<file path="src/rtl/seq_pkg.sv">
// Shared definitions for the serializer and the downstream Mealy sequence detector.
//   ser_state_t      : serializer FSM encoding
//   det_state_t      : detector state codes, kept here so both stages share one definition
//   IDLE_BIT_DEFAULT : idle line level that keeps the detector parked in S0
package seq_pkg;

    typedef enum logic {
        ST_IDLE  = 1'b0,
        ST_SHIFT = 1'b1
    } ser_state_t;

    typedef enum logic [1:0] {
        DET_S0 = 2'd0,
        DET_S1 = 2'd1,
        DET_S2 = 2'd2,
        DET_S3 = 2'd3
    } det_state_t;

    localparam logic IDLE_BIT_DEFAULT = 1'b1;

endpackage

</file>
<file path="src/rtl/sync_fifo.sv">
// Synchronous word FIFO, no fall-through; head is read combinationally from memory.
// Ports:
//   i_Clk, Reset      clock, async active-high reset (pointers/level cleared)
//   i_Push, i_Data    write request and word (ignored when full)
//   i_Pop             read request (ignored when empty)
//   o_Head            word at the read pointer
//   o_Full, o_Empty   decoded from the registered level
//   o_Level           words currently held
module sync_fifo #(
    parameter int unsigned WIDTH = 8,
    parameter int unsigned DEPTH = 4
) (
    input  logic                       i_Clk,
    input  logic                       Reset,
    input  logic                       i_Push,
    input  logic [WIDTH-1:0]           i_Data,
    input  logic                       i_Pop,
    output logic [WIDTH-1:0]           o_Head,
    output logic                       o_Full,
    output logic                       o_Empty,
    output logic [$clog2(DEPTH):0]     o_Level
);

    localparam int unsigned AW = $clog2(DEPTH);
    localparam int unsigned LW = AW + 1;

    logic [WIDTH-1:0] r_Mem [DEPTH];
    logic [AW-1:0]    r_Wr_Ptr;
    logic [AW-1:0]    r_Rd_Ptr;
    logic [LW-1:0]    r_Level;
    logic             w_Do_Push;
    logic             w_Do_Pop;

    assign o_Full    = (r_Level == LW'(DEPTH));
    assign o_Empty   = (r_Level == '0);
    assign o_Level   = r_Level;
    assign o_Head    = r_Mem[r_Rd_Ptr];
    assign w_Do_Push = i_Push && !o_Full;
    assign w_Do_Pop  = i_Pop && !o_Empty;

    // Storage carries no reset; validity is tracked by the pointers and level.
    always_ff @(posedge i_Clk) begin
        if (w_Do_Push) begin
            r_Mem[r_Wr_Ptr] <= i_Data;
        end
    end

    // Pointers wrap naturally since DEPTH is a power of two.
    always_ff @(posedge i_Clk or posedge Reset) begin
        if (Reset) begin
            r_Wr_Ptr <= '0;
            r_Rd_Ptr <= '0;
            r_Level  <= '0;
        end else begin
            if (w_Do_Push) begin
                r_Wr_Ptr <= r_Wr_Ptr + 1'b1;
            end
            if (w_Do_Pop) begin
                r_Rd_Ptr <= r_Rd_Ptr + 1'b1;
            end
            case ({w_Do_Push, w_Do_Pop})
                2'b10:   r_Level <= r_Level + LW'(1);
                2'b01:   r_Level <= r_Level - LW'(1);
                default: r_Level <= r_Level;
            endcase
        end
    end

endmodule

</file>
<file path="src/rtl/sequence_serializer.sv">
// Parallel-to-serial feeder for the Mealy sequence detector.
// Words arrive over valid/ready into a small FIFO and are shifted out one bit per
// clock on o_Sequence; back-to-back words are gapless, idle fill is IDLE_BIT.
// Ports:
//   i_Clk, Reset     clock, async active-high reset
//   i_Data, i_Valid  input word and its valid
//   o_Ready          FIFO not full (combinational from registered level)
//   o_Sequence       serial bit stream
//   o_Bit_Valid      o_Sequence carries a data bit
//   o_Busy           shifting or FIFO non-empty
//   o_Level          words held in the FIFO
module sequence_serializer
    import seq_pkg::*;
#(
    parameter int unsigned WIDTH     = 8,
    parameter int unsigned DEPTH     = 4,
    parameter logic        IDLE_BIT  = IDLE_BIT_DEFAULT,
    parameter bit          MSB_FIRST = 1'b1
) (
    input  logic                       i_Clk,
    input  logic                       Reset,
    input  logic [WIDTH-1:0]           i_Data,
    input  logic                       i_Valid,
    output logic                       o_Ready,
    output logic                       o_Sequence,
    output logic                       o_Bit_Valid,
    output logic                       o_Busy,
    output logic [$clog2(DEPTH):0]     o_Level
);

    localparam int unsigned LW = $clog2(DEPTH) + 1;
    localparam int unsigned CW = $clog2(WIDTH);

    ser_state_t       r_State;
    logic [WIDTH-1:0] r_Shift;
    logic [CW-1:0]    r_Bit_Cnt;

    logic             w_Full;
    logic             w_Empty;
    logic [WIDTH-1:0] w_Head;
    logic [LW-1:0]    w_Level;
    logic             w_Push;
    logic             w_Pop;
    logic             w_Last;
    logic             w_Shift_Next;
    logic [LW-1:0]    w_Level_Next;

    // Bit that leaves the word first, and the word with that bit consumed.
    function automatic logic first_bit(input logic [WIDTH-1:0] w);
        return MSB_FIRST ? w[WIDTH-1] : w[0];
    endfunction

    function automatic logic [WIDTH-1:0] advance(input logic [WIDTH-1:0] w);
        return MSB_FIRST ? (w << 1) : (w >> 1);
    endfunction

    sync_fifo #(
        .WIDTH (WIDTH),
        .DEPTH (DEPTH)
    ) u_fifo (
        .i_Clk   (i_Clk),
        .Reset   (Reset),
        .i_Push  (w_Push),
        .i_Data  (i_Data),
        .i_Pop   (w_Pop),
        .o_Head  (w_Head),
        .o_Full  (w_Full),
        .o_Empty (w_Empty),
        .o_Level (w_Level)
    );

    assign o_Ready = !w_Full;
    assign o_Level = w_Level;
    assign w_Push  = i_Valid && !w_Full;
    assign w_Last  = (r_Bit_Cnt == '0);

    // Pop from idle, or on the last bit of a word so the next one follows gaplessly.
    assign w_Pop        = !w_Empty && ((r_State == ST_IDLE) || w_Last);
    assign w_Shift_Next = ((r_State == ST_SHIFT) && !w_Last) || !w_Empty;
    assign w_Level_Next = w_Level + LW'(w_Push) - LW'(w_Pop);

    // FSM, shifter, bit counter and registered outputs.
    always_ff @(posedge i_Clk or posedge Reset) begin
        if (Reset) begin
            r_State     <= ST_IDLE;
            r_Shift     <= '0;
            r_Bit_Cnt   <= '0;
            o_Sequence  <= IDLE_BIT;
            o_Bit_Valid <= 1'b0;
            o_Busy      <= 1'b0;
        end else begin
            // Reflects the state and level that take effect on this edge.
            o_Busy <= w_Shift_Next || (w_Level_Next != '0);
            case (r_State)
                ST_SHIFT: begin
                    if (!w_Last) begin
                        r_Shift    <= advance(r_Shift);
                        r_Bit_Cnt  <= r_Bit_Cnt - 1'b1;
                        o_Sequence <= first_bit(r_Shift);
                    end else if (w_Pop) begin
                        r_Shift    <= advance(w_Head);
                        r_Bit_Cnt  <= CW'(WIDTH - 1);
                        o_Sequence <= first_bit(w_Head);
                    end else begin
                        r_State     <= ST_IDLE;
                        o_Sequence  <= IDLE_BIT;
                        o_Bit_Valid <= 1'b0;
                    end
                end
                default: begin
                    if (w_Pop) begin
                        r_State     <= ST_SHIFT;
                        r_Shift     <= advance(w_Head);
                        r_Bit_Cnt   <= CW'(WIDTH - 1);
                        o_Sequence  <= first_bit(w_Head);
                        o_Bit_Valid <= 1'b1;
                    end else begin
                        r_State     <= ST_IDLE;
                        o_Sequence  <= IDLE_BIT;
                        o_Bit_Valid <= 1'b0;
                    end
                end
            endcase
        end
    end

endmodule

</file>
<file path="config.mk">
export PLATFORM = asap7
export DESIGN_NAME = sequence_serializer
export DESIGN_NICKNAME = d
export VERILOG_FILES = /design/src/rtl/seq_pkg.sv /design/src/rtl/sync_fifo.sv /design/src/rtl/sequence_serializer.sv
export SDC_FILE = /design/constraint.sdc
export NUM_CORES = 1
export LEC_CHECK = 0
export BUFFER_PORTS_ARGS = -buffer_cell BUFx2_ASAP7_75t_R
export CAP_MARGIN = 10
export CORE_UTILIZATION = 33
export CORNER = WC
export CTS_CLUSTER_DIAMETER = 50
export DETAILED_ROUTE_END_ITERATION = 8
export MAX_ROUTING_LAYER = M5
export PLACE_DENSITY_LB_ADDON = 0.05
export SYNTH_ARGS = -nofsm -noshare
export SYNTH_HDL_FRONTEND = slang
export SYNTH_SLANG_ARGS = --single-unit
export TNS_END_PERCENT = 30
</file>
<file path="constraint.sdc">
# times in ps, capacitances in fF
create_clock -name i_Clk -period 410 [get_ports i_Clk]
set_input_delay 20.5 -clock i_Clk [delete_from_list [all_inputs] [get_ports i_Clk]]
set_output_delay 20.5 -clock i_Clk [all_outputs]
set_load 5 [all_outputs]
</file>
==> metrics.yaml, run 1 <==
status:
  status: "completed"
detailed_routing:
  route.m3.wl_um: 310
  routed_wl_um: 731
  drt_iter0_drc: 40
  dr.pass1.iters: 3
  drcViolationCount: 0
  postRouteAntennaNets: 0
  vias: 2533
  m2_length_um: 371
  m4WireLength_um: 31
  routed_via_density: 6.017
  wl_per_cell_um: 1.736
logic_synthesis:
  syn_avg_cell_area_um2: 0.1390
  seq_area_frac_synth_pct: 44.76
  syn-instance-count: 284
  synth-seq-cells: 54
  yosysUniqueCellTypes: 33
  ys_warn_count: 1
  synth_area_um2: 39.48
floorplanning:
  rows: 40
  dieHeight_um: 12.94
  die_w_um: 12.94
  start_util_pct: 33.52
  core_area_um2: 117.8
  die_area_um2: 167.4
  ioPinCount: 18
hold_path:
  hp-start: "i_Valid"
  whs_path_depth: 3
  hold_class: "in -> reg"
placed_design:
  gp_congestion: 0.5316
  io_buffer_count: 17
  placed_area_um2: 42.18
  dp_hpwl_um: 502.6
final_layout:
  syn_to_final_growth_pct: 13.18
  nNetsFinal: 351
  layout_common_cells: "INVx1 (44), BUFx2 (43), DFFHQNx1 (32)"
  drive_above_1_share_pct: 32.26
  layout_commonest_cell: "INVx1"
  diodes: 0
  design_area_um2: 44.69
  fin_util_pct: 37.93
timing:
  period_needed_ps: 370.2
  fin_worst_skew_ps: 6.644
  drv_slew: 0
  slew_headroom_pct: 56.83
  rsz0062_at_grt: "no"
  setup_viol: 0
  timing.fmax_mhz: 2701
  worst_pin_slew_ps: 138.1
  hold_viol: 0
  fin_crit_sh_pct: 90.30
  fin_tns_setup_ps: 0
worst_setup_path:
  crit_cells: 3
  cp-end-kind: "output pin"
  crit_chain: "NAND2x2, OR2x4, BUFx2"
  startpoint: "u_fifo.o_Level[0]"
  reg2reg_from: "r_Bit_Cnt[0]"
  cp_max_fo: 6
  path_class: "reg -> out"
  arrival_ps: 350
  reg2reg_slack_ps: 50
  cp-start-kind: "register"
  worstPathRequired_ps: 390
  slowest_delay_ps: 126
  rr_worst_depth: 5
  path_delay_family: "flip-flops"
  critPathSlowestCell: "DFFASRHQNx1"
  cp_num_buf_inv: 1
  r2r_end: "u_fifo.o_Level[2]"
  crit_end: "o_Ready"
cts:
  tritoncts: "done"
  clk_path_buf_depth: 2
  path_clk_slew_ps: 45
  cts_resized: 0
  cts_htree_levels: 2
  clk_latency_ps: 88
  root_buffer: "BUFx4"
  clkSinkCount: 54
  numCtsBuffers: 5
grt:
  grt_usage_pct: 7.230
  grt_pass1_wl_um: 1160
  grt_max_degree: 34
  gr-total-overflow: 0
  first_global_vias: 2158
power:
  power_mw: 0.6743
  p_leak_nw: 429.6
  ir_drop_v: 0.004598
  powerDensity_nw_per_um2: 15090
run:
  drv_cap: 0
-- metrics by stage --
stage	hold WS [ps]	instances	setup slack (ps)
2_1_floorplan	33.22	305	43.22
3_3_place_gp	59.52	394	56.18
3_5_place_dp	59.86	394	49.33
4_1_cts	0.2054	421	36.18
5_1_grt	0.1704	421	22.44
6_report	2.994	421	39.78
-- synth_stat cells (all sizes together) --
library cell / number / area share (%)
INV: 45 / 5.0
AO21: 34 / 7.7
DFFHQN: 32 / 24
OA211: 23 / 6.8
DFFASRHQN: 22 / 21
NAND2: 22 / 5.3
AND3: 19 / 4.2
NOR2: 19 / 4.2
BUF: 18 / 6.7
OR3: 9 / 2.0
AOI21: 8 / 2.4
AO22: 7 / 2.6
XNOR2: 6 / 2.5
OA21: 5 / 1.3
AND2: 3 / 0.66
OR2: 3 / 0.74
AO31: 1 / 0.59
AO32: 1 / 0.30
AOI211: 1 / 0.44
NOR3: 1 / 0.41
OAI21: 1 / 0.30
OR4: 1 / 0.26
OR5: 1 / 0.33
TIEHI: 1 / 0.11
XOR2: 1 / 0.41
-- worst register-to-register path, stage by stage, from the launching register on --
cell and delay (ps):
DFFASRHQNx1 115, BUFx2 47, AO31x2 49, OR3x1 52
AO32x1 48, AOI211x1 21
-- kinds of logic (layout without fill, tap and decap cells) --
family / Yosys count / count (layout) / share of synthesized area, %
AND/OR/NAND/NOR: 78 / 78 / 18.13
other: 1 / 22 / 0.1108
flip-flops: 54 / 54 / 44.76
AO/OA/AOI/OAI: 81 / 81 / 22.34
XOR/XNOR: 7 / 7 / 2.917
buffers and inverters: 63 / 99 / 11.74
-- sequential cells by signal (all words and copies together) (netlist names) --
signal / flops
o_Sequence: 1
o_Busy: 1
r_State: 1
u_fifo.o_Level: 3
u_fifo.r_Mem: 32
o_Bit_Valid: 1
r_Shift: 8
r_Bit_Cnt: 3
u_fifo.r_Wr_Ptr: 2
u_fifo.r_Rd_Ptr: 2
-- what timing repair did --
| item | 4_1_cts | 5_1_grt |
|---|---|---|
| setup buffers | 0 | 0 |
| endpoints found under the hold margin | 42 | 0 |
| hold buffers | 19 | 0 |
| setup endpoints to repair | 0 | 0 |
-- routing by layer --
metal	track usage [%]	part of all wire (%)	vias up
M1	-	-	1023
M2	15.14	51	1415
M3	9.315	42	75
M4	1.388	4.2	20
M5	1.631	2.5	0
M6	-	0	0
M7	-	0	-
-- worst min path at each step --
stage	endpoint	slack [ps]
6_report	o_Busy	3
3_3_place_gp	u_fifo.r_Wr_Ptr[1]	60
2_1_floorplan	u_fifo.r_Mem[0][0]	33
4_1_cts	u_fifo.r_Mem[1][7]	0.2
5_1_grt	u_fifo.r_Mem[1][7]	0.2
3_5_place_dp	u_fifo.r_Wr_Ptr[1]	60
-- where the power goes --
group	leakage (nW)	internal (mW)	switching (mW)
combinational	261	0.169	0.164
clock	21.0	0.0387	0.0416
sequential	148	0.219	0.0420
total	430	0.427	0.247
-- final cells by class --
cell class | instances | area (um2)
clock buffer | 6 | 0.9477
clock inverter | 2 | 0.1750
fill | 617 | 73.12
inverter | 45 | 1.983
multi-input combinational | 166 | 17.13
sequential | 54 | 17.67
tap | 80 | 2.333
tie | 22 | 0.9623
timing repair buffer | 46 | 3.485
Note: power is estimated with default switching activity, not from simulation.
==> run 2, diff against run 1 <==
--- a/config.mk
+++ b/config.mk
@@ -15,5 +15,7 @@
 export PLACE_DENSITY_LB_ADDON = 0.05
 export SYNTH_ARGS = -nofsm -noshare
 export SYNTH_HDL_FRONTEND = slang
+export SYNTH_HIERARCHICAL = 1
+export SYNTH_MINIMUM_KEEP_SIZE = 0
 export SYNTH_SLANG_ARGS = --single-unit
 export TNS_END_PERCENT = 30
==> constraint.sdc (replaced) <==
# times in ps, capacitances in fF
create_clock -name i_Clk -period 410 [get_ports i_Clk]
set_input_delay 20.5 -clock i_Clk [delete_from_list [all_inputs] [get_ports i_Clk]]
set_output_delay 20.5 -clock i_Clk [all_outputs]
set_load 10 [all_outputs]
==> metrics.yaml, run 2 <==
status:
  status: "completed"
worst_setup_path:
  cp_num_buf_inv: 4
  cpMostUsedCell: "XOR2x2"
  crit_cells: 9
  startpoint: "u_fifo/o_Level[2]"
  critPathSlowestCell: "DFFASRHQNx1"
  cp-end-kind: "register"
  path_delay_family: "flip-flops"
  cp-start-kind: "register"
  path_class: "reg -> reg"
  worstPathRequired_ps: 476
  reg2reg_from: "u_fifo/o_Level[2]"
  arrival_ps: 471
  cp_max_fo: 6
  crit_chain: "INVx5, NAND2x1, INVx1, INVx3, AND2x4, BUFx2, XOR2x2, AO21x1, XOR2x2"
  slowest_delay_ps: 126
  rr_worst_depth: 9
cts:
  clk_path_buf_depth: 2
  path_clk_slew_ps: 48
  numCtsBuffers: 5
  cts_htree_levels: 2
  clkSinkCount: 54
  root_buffer: "BUFx4"
  clk_latency_ps: 89
  tritoncts: "done"
run:
  drv_cap: 0
power:
  combPwrFrac_pct: 54.1
  p_sw_mw: 0.2844
  p_sw_share_pct: 38.29
  ir_drop_v: 0.005244
  powerDensity_nw_per_um2: 15620
  p_int_mw: 0.4578
  power_mw: 0.7427
  pwr-share-seq_pct: 35.1
  p_leak_nw: 475.6
  power_frac_clock_pct: 10.8
logic_synthesis:
  yosysTopAreaCell: "DFFHQNx1"
  ys_async_sr_fraction_pct: 40.74
  synthTopCellsByArea: "DFFHQNx1 (24%), DFFASRHQNx1 (21%), NAND2x1 (8.8%)"
  dominantRegCellSynth: "DFFHQNx1"
  seq_area_frac_synth_pct: 44.64
  synth-seq-cells: 54
  yosysUniqueCellTypes: 31
  syn_avg_cell_area_um2: 0.1346
  synth_area_um2: 39.59
  syn-instance-count: 294
  synth_most_common_cell: "NAND2x1"
  ys_warn_count: 33
  netlist.area_leader.share_pct: 23.57
  synth_common_cells: "NAND2x1 (40), INVx1 (38), DFFHQNx1 (32)"
final_layout:
  diodes: 0
  drive_above_1_share_pct: 36.39
  syn_to_final_growth_pct: 20.07
  ff_latch_area_um2: 17.67
  fin_util_pct: 40.35
  top_regs: "u_fifo/r_Mem (32), r_Shift (8)"
  nNetsFinal: 381
  nFillCells: 626
  largest_register: "u_fifo/r_Mem"
  multi_input_area_um2: 18.59
  layout_commonest_cell: "BUFx2"
  layout_common_cells: "BUFx2 (57), NAND2x1 (40), INVx1 (37)"
  largest_reg_flops: 32
  design_area_um2: 47.53
grt:
  gr-total-overflow: 0
  grt_max_degree: 35
  grt_usage_pct: 7.959
  first_global_vias: 2512
  grt_pass1_wl_um: 1267
timing:
  hold_slack_ps: 5.844
  slew_headroom_pct: 34.26
  drv_slew: 0
  fin_tns_setup_ps: 0
  rsz0062_at_grt: "yes"
  worst_pin_slew_ps: 210.4
  period_needed_ps: 405.1
  fin_crit_sh_pct: 98.82
  setup_viol: 0
  timing.fmax_mhz: 2468
  fin_worst_skew_ps: 7.154
  hold_viol: 0
floorplanning:
  die_w_um: 12.95
  rows: 40
  dieHeight_um: 12.95
  core_area_um2: 117.8
  ioPinCount: 18
  die_area_um2: 167.8
  start_util_pct: 33.60
detailed_routing:
  routed_wl_um: 810
  drt_iter0_drc: 49
  postRouteAntennaNets: 0
  dr.pass1.iters: 3
  m4WireLength_um: 31
  wl_per_cell_um: 1.796
  vias: 2674
  drcViolationCount: 0
  m2_length_um: 379
  routed_via_density: 5.929
  route.m3.wl_um: 381
  top_layer: "M5"
placed_design:
  dp_hpwl_um: 522
  placed_area_um2: 44.43
  gp_congestion: 0.5299
  io_buffer_count: 17
hold_path:
  hold_class: "in -> reg"
  whs_path_depth: 4
  hp-start: "i_Data[6]"
[run 2: worst register-to-register path, stage delays in order, from the launching register on]
cell,delay (ps)
DFFASRHQNx1,126
INVx5,19
NAND2x1,15
INVx1,19
INVx3,13
AND2x4,33
BUFx2,34
XOR2x2,40
AO21x1,36
XOR2x2,49
[run 2: layout make-up]
cell class	instances	share of cell area, %
tap	80	4.908
timing repair buffer	64	10.43
inverter	41	4.049
clock inverter	1	0.1534
tie	22	2.025
clock buffer	7	2.147
multi-input combinational	182	39.11
sequential	54	37.18
[run 2: logic make-up (layout without fill, tap and decap cells)]
kind of cell | after synthesis | after routing | share of synthesized area (%)
other | 2 | 22 | 0.2210
DFF | 54 | 54 | 44.64
xor gates and xnor gates | 6 | 6 | 2.431
AOI/OAI and AO/OA | 86 | 87 | 23.61
and+or+nand+nor | 89 | 89 | 20.18
buffers and inverters | 57 | 113 | 8.913
[run 2: worst paths after layout]
kind	endpoint	slack, ps
max	u_fifo/o_Level[0]	5
min	u_fifo/r_Mem[3][6]	6
max reg2reg	u_fifo/o_Level[0]	5
min reg2reg	r_Shift[2]	83
max in group asynchronous	o_Sequence	305
min in group asynchronous	o_Busy	7
[run 2: power groups by stage]
stage               logic [mW]  registers (mW)  clock network (mW)
floorplan                0.346           0.264                   0
global placement         0.394           0.266                   0
detailed placement       0.395           0.265                   0
CTS                      0.402           0.260              0.0823
global route             0.425           0.265              0.0863
finish                   0.402           0.261              0.0802
[run 2: timing repair]
item | in CTS | in global routing
endpoints found under the hold margin | 54 | 0
hold buffers | 21 | 0
gates cloned | 0 | 1
endpoints found under the setup margin | 8 | 33
resized for setup | 0 | 0
setup buffers | 3 | 0
pin swaps | 2 | 6
[run 2: routing by layer]
layer	global-route usage (%)	vias to the layer above
M2	14.91	1490
M4	1.938	21
M6	-	0
M7	-	-
M1	-	1102
M5	1.483	0
M3	11.61	61
[run 2: stage by stage]
stage               setup WS (ps)  instances
floorplan                  -91.71        314
global placement           -6.082        418
detailed placement         -4.472        418
CTS                         5.401        450
global route               -10.48        451
finish                      4.858        451
==> run 3, diff against run 2 <==
==> constraint.sdc (replaced) <==
# times in ps, capacitances in fF
create_clock -name i_Clk -period 500 [get_ports i_Clk]
set_input_delay 25 -clock i_Clk [delete_from_list [all_inputs] [get_ports i_Clk]]
set_output_delay 25 -clock i_Clk [all_outputs]
set_load 10 [all_outputs]
==> metrics.yaml, run 3 (same netlist as run 2, synthesis figures left out) <==
final_layout:
  syn_to_final_growth_pct: 14.33
  largest_register: "u_fifo/r_Mem"
  top_regs: "u_fifo/r_Mem (32), r_Shift (8)"
  layout_common_cells: "BUFx2 (43), NAND2x1 (40), INVx1 (37)"
  fin_util_pct: 38.42
  final_cells: 430
  drive_above_1_share_pct: 32.57
  design_area_um2: 45.26
  layout_commonest_cell: "BUFx2"
  largest_reg_flops: 32
  nNetsFinal: 360
  diodes: 0
placed_design:
  gp_congestion: 0.5307
  dp_hpwl_um: 520.4
  place_ws_ps: 47.73
  dp_cells: 406
  io_buffer_count: 17
  placed_area_um2: 43.30
power:
  p_sw_share_pct: 38.86
  p_leak_nw: 433.0
  pwr-share-seq_pct: 37.4
  power_frac_clock_pct: 9.1
  combPwrFrac_pct: 53.5
  power_mw: 0.5733
  p_int_mw: 0.3501
  powerDensity_nw_per_um2: 12670
  ir_drop_v: 0.004887
  p_sw_mw: 0.2228
cts:
  clk_path_buf_depth: 2
  cts_htree_levels: 2
  tritoncts: "done"
  clkSinkCount: 54
  root_buffer: "BUFx4"
  cts_hold_buf: 12
  path_clk_slew_ps: 45
  numCtsBuffers: 5
  cts_setup_buffers: 0
  cts_resized: 0
  clk_latency_ps: 86
timing:
  hold_slack_ps: 3.948
  rsz0062_at_grt: "no"
  hold_viol: 0
  fin_worst_skew_ps: 5.265
  timing.fmax_mhz: 2198
  setup_viol: 0
  fin_ws_ps: 45.10
  fin_crit_sh_pct: 90.98
  slew_headroom_pct: 18.53
  period_needed_ps: 454.9
  worst_pin_slew_ps: 260.7
  fin_tns_setup_ps: 0
  drv_slew: 0
grt:
  grt_pass1_wl_um: 1195
  grt_usage_pct: 7.300
  grt_max_degree: 35
  gr-total-overflow: 0
  first_global_vias: 2367
run:
  drv_cap: 0
detailed_routing:
  m4WireLength_um: 27
  routed_via_density: 5.865
  drt_iter0_drc: 42
  m2_length_um: 371
  dr.pass1.iters: 4
  top_layer: "M5"
  route.m3.wl_um: 307
  wl_per_cell_um: 1.679
  vias: 2522
  postRouteAntennaNets: 0
  drcViolationCount: 0
  routed_wl_um: 722
worst_setup_path:
  crit_chain: "AND2x2, NAND2x1, INVx1, INVx3, AND2x4, AND3x1, OAI21x1, BUFx2, OA21x2"
  slowest_delay_ps: 98
  cp-end-kind: "register"
  worstPathRequired_ps: 586
  reg2reg_slack_ps: 45
  critPathSlowestCell: "DFFASRHQNx1"
  arrival_ps: 541
  path_class: "reg -> reg"
  cp_max_fo: 15
  cp-start-kind: "register"
hold_path:
  hold_class: "in -> async"
floorplanning:
  dieHeight_um: 12.95
  rows: 40
  core_area_um2: 117.8
  start_util_pct: 33.60
  ioPinCount: 18
  die_w_um: 12.95
  die_area_um2: 167.8
status:
  status: "completed"
run 3: final cells by class:
| cell class | count | area [um2] |
|---|---|---|
| Tap cell | 80 | 2.333 |
| Inverter | 41 | 1.925 |
| Clock inverter | 1 | 0.07290 |
| Timing Repair Buffer | 44 | 3.222 |
| Sequential cell | 54 | 17.67 |
| Clock buffer | 7 | 0.7144 |
| Fill cell | 607 | 72.55 |
| Multi-Input combinational cell | 181 | 18.36 |
| Tie cell | 22 | 0.9623 |
run 3: path summary, 6_finish.rpt:
path / from / to / cells past startpoint
max: u_fifo/o_Level[0] / u_fifo/r_Mem[0][1] / 9
min: Reset / o_Busy / 4
max reg2reg: u_fifo/o_Level[0] / u_fifo/r_Mem[0][1] / 9
min reg2reg: r_Shift[2] / r_Shift[3] / 1
max in group asynchronous: Reset / o_Sequence / 4
min in group i_Clk: i_Data[6] / u_fifo/r_Mem[2][6] / 3
run 3: power groups by stage:
stage          logic (mW)  clock network, mW  registers (mW)
3_3_place_gp        0.308                  0           0.219
2_1_floorplan       0.283                  0           0.216
5_1_grt             0.327             0.0566           0.218
4_1_cts             0.309             0.0535           0.215
3_5_place_dp        0.307                  0           0.219
6_report            0.307             0.0521           0.214
run 3: routing by layer:
layer  GRT usage [%]  vias to the layer above
M1                 -                     1057
M7                 -                        -
M4             1.531                       17
M2             15.13                     1384
M5             1.434                        0
M3             9.591                       64
M6                 -                        0
run 3: worst max-delay path, delay by kind of cell, from the launching register on:
kind | cells | cell delay, ps
compound gates | 2 | 109
simple gates | 4 | 147
buf+inv | 3 | 98
flops | 1 | 98
